[src/rtl/riscv_reg_file.sv]
// RV32I integer register file: x1..x31 are per-register entries built in a generate loop,
// x0 is a constant zero. Two combinational read ports, one synchronous write port.

module riscv_reg_file_entry #(
  parameter int DATA_WIDTH = 32
) (
  input  logic                  clk,
  input  logic                  rst,
  input  logic                  wr_en,
  input  logic [DATA_WIDTH-1:0] wr_data,
  output logic [DATA_WIDTH-1:0] data
);

  logic [DATA_WIDTH-1:0] data_d, data_q;

  always_comb begin
    data_d = data_q;
    if (wr_en) data_d = wr_data;
  end

  // Reset wins over a write in the same cycle.
  always_ff @(posedge clk) begin
    if (rst) data_q <= '0;
    else     data_q <= data_d;
  end

  assign data = data_q;

endmodule

module riscv_reg_file #(
  parameter int DATA_WIDTH = 32,
  parameter int NUM_REGS   = 32,
  parameter int ADDR_WIDTH = $clog2(NUM_REGS)
) (
  input  logic                  clk,
  input  logic                  rst,
  input  logic                  wr_en,
  input  logic [ADDR_WIDTH-1:0] wr_reg,
  input  logic [DATA_WIDTH-1:0] wr_data,
  input  logic [ADDR_WIDTH-1:0] rd_reg_1,
  input  logic [ADDR_WIDTH-1:0] rd_reg_2,
  output logic [DATA_WIDTH-1:0] rd_data_1,
  output logic [DATA_WIDTH-1:0] rd_data_2
);

  logic [NUM_REGS-1:0][DATA_WIDTH-1:0] regs;

  // x0 has no storage, so writes to it vanish and reads return zero.
  assign regs[0] = '0;

  for (genvar i = 1; i < NUM_REGS; i++) begin : g_reg
    riscv_reg_file_entry #(
      .DATA_WIDTH(DATA_WIDTH)
    ) u_entry (
      .clk    (clk),
      .rst    (rst),
      .wr_en  (wr_en && (wr_reg == ADDR_WIDTH'(i))),
      .wr_data(wr_data),
      .data   (regs[i])
    );
  end

  // No write-through bypass: reads see the array as it stands before the edge.
  assign rd_data_1 = regs[rd_reg_1];
  assign rd_data_2 = regs[rd_reg_2];

endmodule

[config.mk]
export PLATFORM = ihp-sg13g2
export DESIGN_NAME = riscv_reg_file
export DESIGN_NICKNAME = d
export VERILOG_FILES = /design/src/rtl/riscv_reg_file.sv
export SDC_FILE = /design/constraint.sdc
export NUM_CORES = 2
export LEC_CHECK = 0
export BUFFER_PORTS_ARGS = -buffer_cell sg13g2_buf_2
export CAP_MARGIN = 20
export CORE_UTILIZATION = 61
export DETAILED_ROUTE_END_ITERATION = 8
export PLACE_DENSITY = 0.91
export SETUP_SLACK_MARGIN = 0.2
export SLEW_MARGIN = 20
export SYNTH_ARGS = -nofsm -noshare
export SYNTH_HDL_FRONTEND = slang
export SYNTH_HIERARCHICAL = 1
export SYNTH_SLANG_ARGS = --single-unit
[constraint.sdc]
create_clock -name clk -period 1.2 [get_ports clk]
set_input_delay 0.06 -clock clk [delete_from_list [all_inputs] [get_ports clk]]
set_output_delay 0.06 -clock clk [all_outputs]
set_load 0.03 [all_outputs]
==> results.cfg <==
[timing]
setup_slack_ps = -562
worst_pin_slew_ps = 382
timing.final.crit_share_pct = 147
drv_fanout = 1
relSlewSlack_pct = 84.8
rsz0062_at_grt = true
min_period_ps = 1760
fmax_mhz = 567
setup_violations = 71
slew_violations = 0
hold_violations = 0
clock-skew-final_ps = 0
tns_ps = -25950

[floorplanning]
tapCellCount = 0
rows = 115
die_h_um = 473
dieArea_um2 = 224000
start_util_pct = 61.6
core-area_um2 = 190000
fp.dieW_um = 473
ios = 114

[power]
power.internal_mw = 70.2
p_leak_nw = 4570
power_switching_mw = 17.1
power_switching_share_pct = 19.6
seqPwrFrac_pct = 51.9
vdd_drop_max_v = 0.0188
p_clk_share_pct = 39.1
power_density_nw_per_um2 = 614
combPwrFrac_pct = 9.0

[global_route]
grt_pass1_vias = 62500
grt_pass1_wl_um = 604000
grt.total_usage_pct = 24.5
grt_antenna_before_repair = 4
overflow = 0
grt_max_degree = 17

[outcome]
outcome = finished with violations
violations = DRC, fanout limit, setup timing

[placement]
gp_routability_congestion = 0.503
dp_hpwl_um = 236000
post-place-ws_ps = -497
port_buffers = 113
place_inst = 7412

[routing]
dr_total_vias = 70500
routed_wl_um = 484000
routedWlPerCell_um = 62.4
dr.pass1.iters = 9
viasPerCell = 9.07
drtAntennaViolNets = 0
drcViolationCount = 26
drt_iter0_markers = 13400

[final_layout]
final_cells = 7767
layout.nets = 7815
diodes = 0
layout-drive-gt1-share_pct = 30.8
largest_reg_flops = 992
syn2layout_area_growth_pct = 21.4

[hold_path]
hold-path-endpoint = g_reg[21].u_entry/data[31]$_SDFFE_PP0P_
holdPathStages = 4
hp-start = wr_data[31]
hold_class = primary input to flip-flop

[synthesis]
syn-cell-area_um2 = 117000
syn-instance-count = 5621
yosys_warnings = 34
yosysTopAreaCellShare_pct = 41.5
synthTopCellsByArea = dfrbpq_1, mux4_1, a21oi_2
synth_cell_types = 27
syn_avg_cell_area_um2 = 20.9
synth_largest_area_cell = dfrbpq_1
ys_seq_elements = 992
yosysSeqAreaShare_pct = 41.5

[run]
max_cap_viol_count = 0

[worst_setup_path]
required_ps = 1140
cp-start-kind = flip-flop
r2r-end = g_reg[7].u_entry/data[29]$_SDFFE_PP0P_
crit_type = flip-flop to primary output
cp-end-kind = primary output
critical_path_arrival_ps = 1700
crit_start = g_reg[20].u_entry/data[5]$_SDFFE_PP0P_
critPathMaxFanout = 3
reg2reg_slack_ps = 360
r2r_start = g_reg[7].u_entry/data[29]$_SDFFE_PP0P_
r2r_cells = 5

[clocking]
cts-root-buf = buf_16
cts_max_level = 5
cts_tree = built
cts.sinks = 992
clk_transition_reported_paths_ps = 30
numCtsBuffers = 173
cts_buffer_depth = 4
clock_latency_ps = 440
==> through the flow <==
stage	power, mW	hold slack, ps	cell area (um^2)	utilization [%]
finish	87.4	254	142000	74.8
global route	87.7	132	142000	74.8
CTS	84.6	13.2	141000	74.2
detailed placement	52.0	298	130000	68.4
global placement	51.8	283	130000	68.4
floorplan	50.0	162	124000	-
==> what timing repair did <==
action / CTS / global route
endpoints found under the hold margin: 637 / 0
setup buffers: 73 / 72
pin swaps: 126 / 87
gates resized for setup: 459 / 189
gates cloned: 0 / 0
setup endpoints to repair: 78 / 219
hold buffers: 34 / 0
==> cell families (layout without fill, tap and decap cells) <==
kind of cell	Yosys count	in the layout	share of synthesized area, %
flops	992	992	41.5
mux	664	664	18.8
compound gates	1178	1178	13.5
buf+inv	562	1747	10.8
simple gates	2194	2194	15.2
other cells	31	992	0.192
==> per-layer routing <==
metal   GRT usage (%)  share of wire, %  vias to the layer above  wire length [um]
Metal1              -                 -                    24300                 -
Metal2           56.3                34                    32200            167000
Metal3           30.4                34                    12500            163000
Metal4           15.0                30                     1450            147000
Metal5          0.181               1.5                        -              7500
==> power by group through the flow <==
stage                     Combinational [mW]  Clock (mW)  Sequential [mW]
final                                   7.90        34.1             45.4
after global routing                    7.85        34.5             45.3
after CTS                               6.85        32.5             45.3
after detailed placement                6.40           0             45.6
after global placement                  6.22           0             45.6
after floorplan                         4.41           0             45.5
==> cells in the mapped netlist <==
cell / number
a21o_1: 5
a21oi_1: 141
a21oi_2: 868
a221oi_1: 32
a22oi_1: 94
and2_1: 10
buf_1: 23
buf_16: 134
buf_2: 145
buf_4: 73
buf_8: 167
dfrbpq_1: 992
inv_1: 19
inv_4: 1
mux2_1: 161
mux4_1: 503
nand2_1: 1083
nand2b_1: 1002
nand3_1: 4
nand4_1: 1
nor2_1: 58
nor2b_1: 9
nor2b_2: 5
nor3_1: 15
o21ai_1: 38
or2_1: 7
tiehi: 31
==> worst max-delay path, stage by stage (launching register included) <==
cell and delay, ps:
dfrbpq_2 200, mux4_1 250, mux2_2 200, a22oi_1 190, nand2_2 210, buf_8 140, buf_16 80
==> cells in the final DEF (no fill, tap or decap), types with 32 or more instances in the layout <==
master	synthesis	routed
dfrbpq_2	0	348
buf_4	73	121
a21oi_2	868	884
mux2_1	161	141
a21oi_1	141	125
tiehi	31	992
nand2_2	0	62
dfrbpq_1	992	644
buf_2	145	310
dlygate4sd3_1	0	33
buf_8	167	348
mux4_1	503	503
a221oi_1	32	32
nor2_1	58	36
nand2_1	1083	1021
buf_16	134	251
nand2b_1	1002	1002
buf_1	23	664
o21ai_1	38	38
a22oi_1	94	94
==> worst max path at each step <==
stage,endpoint,slack (ps)
finish,rd_data_2[5],-560
global route,rd_data_2[11],-680
CTS,rd_data_2[11],-640
detailed placement,rd_data_1[13],-500
global placement,rd_data_2[10],-360
floorplan,g_reg[15].u_entry/data[22]$_SDFFE_PP0P_,160
==> area by class of cell <==
type / count / area, um^2
multi-input combinational: 4036 / 56200
sequential: 992 / 49200
fill: 5850 / 48000
timing repair buffer: 1550 / 21500
clock buffer: 177 / 8030
tie: 992 / 7200
inverter: 20 / 116
(Power assumes the default switching activity.)
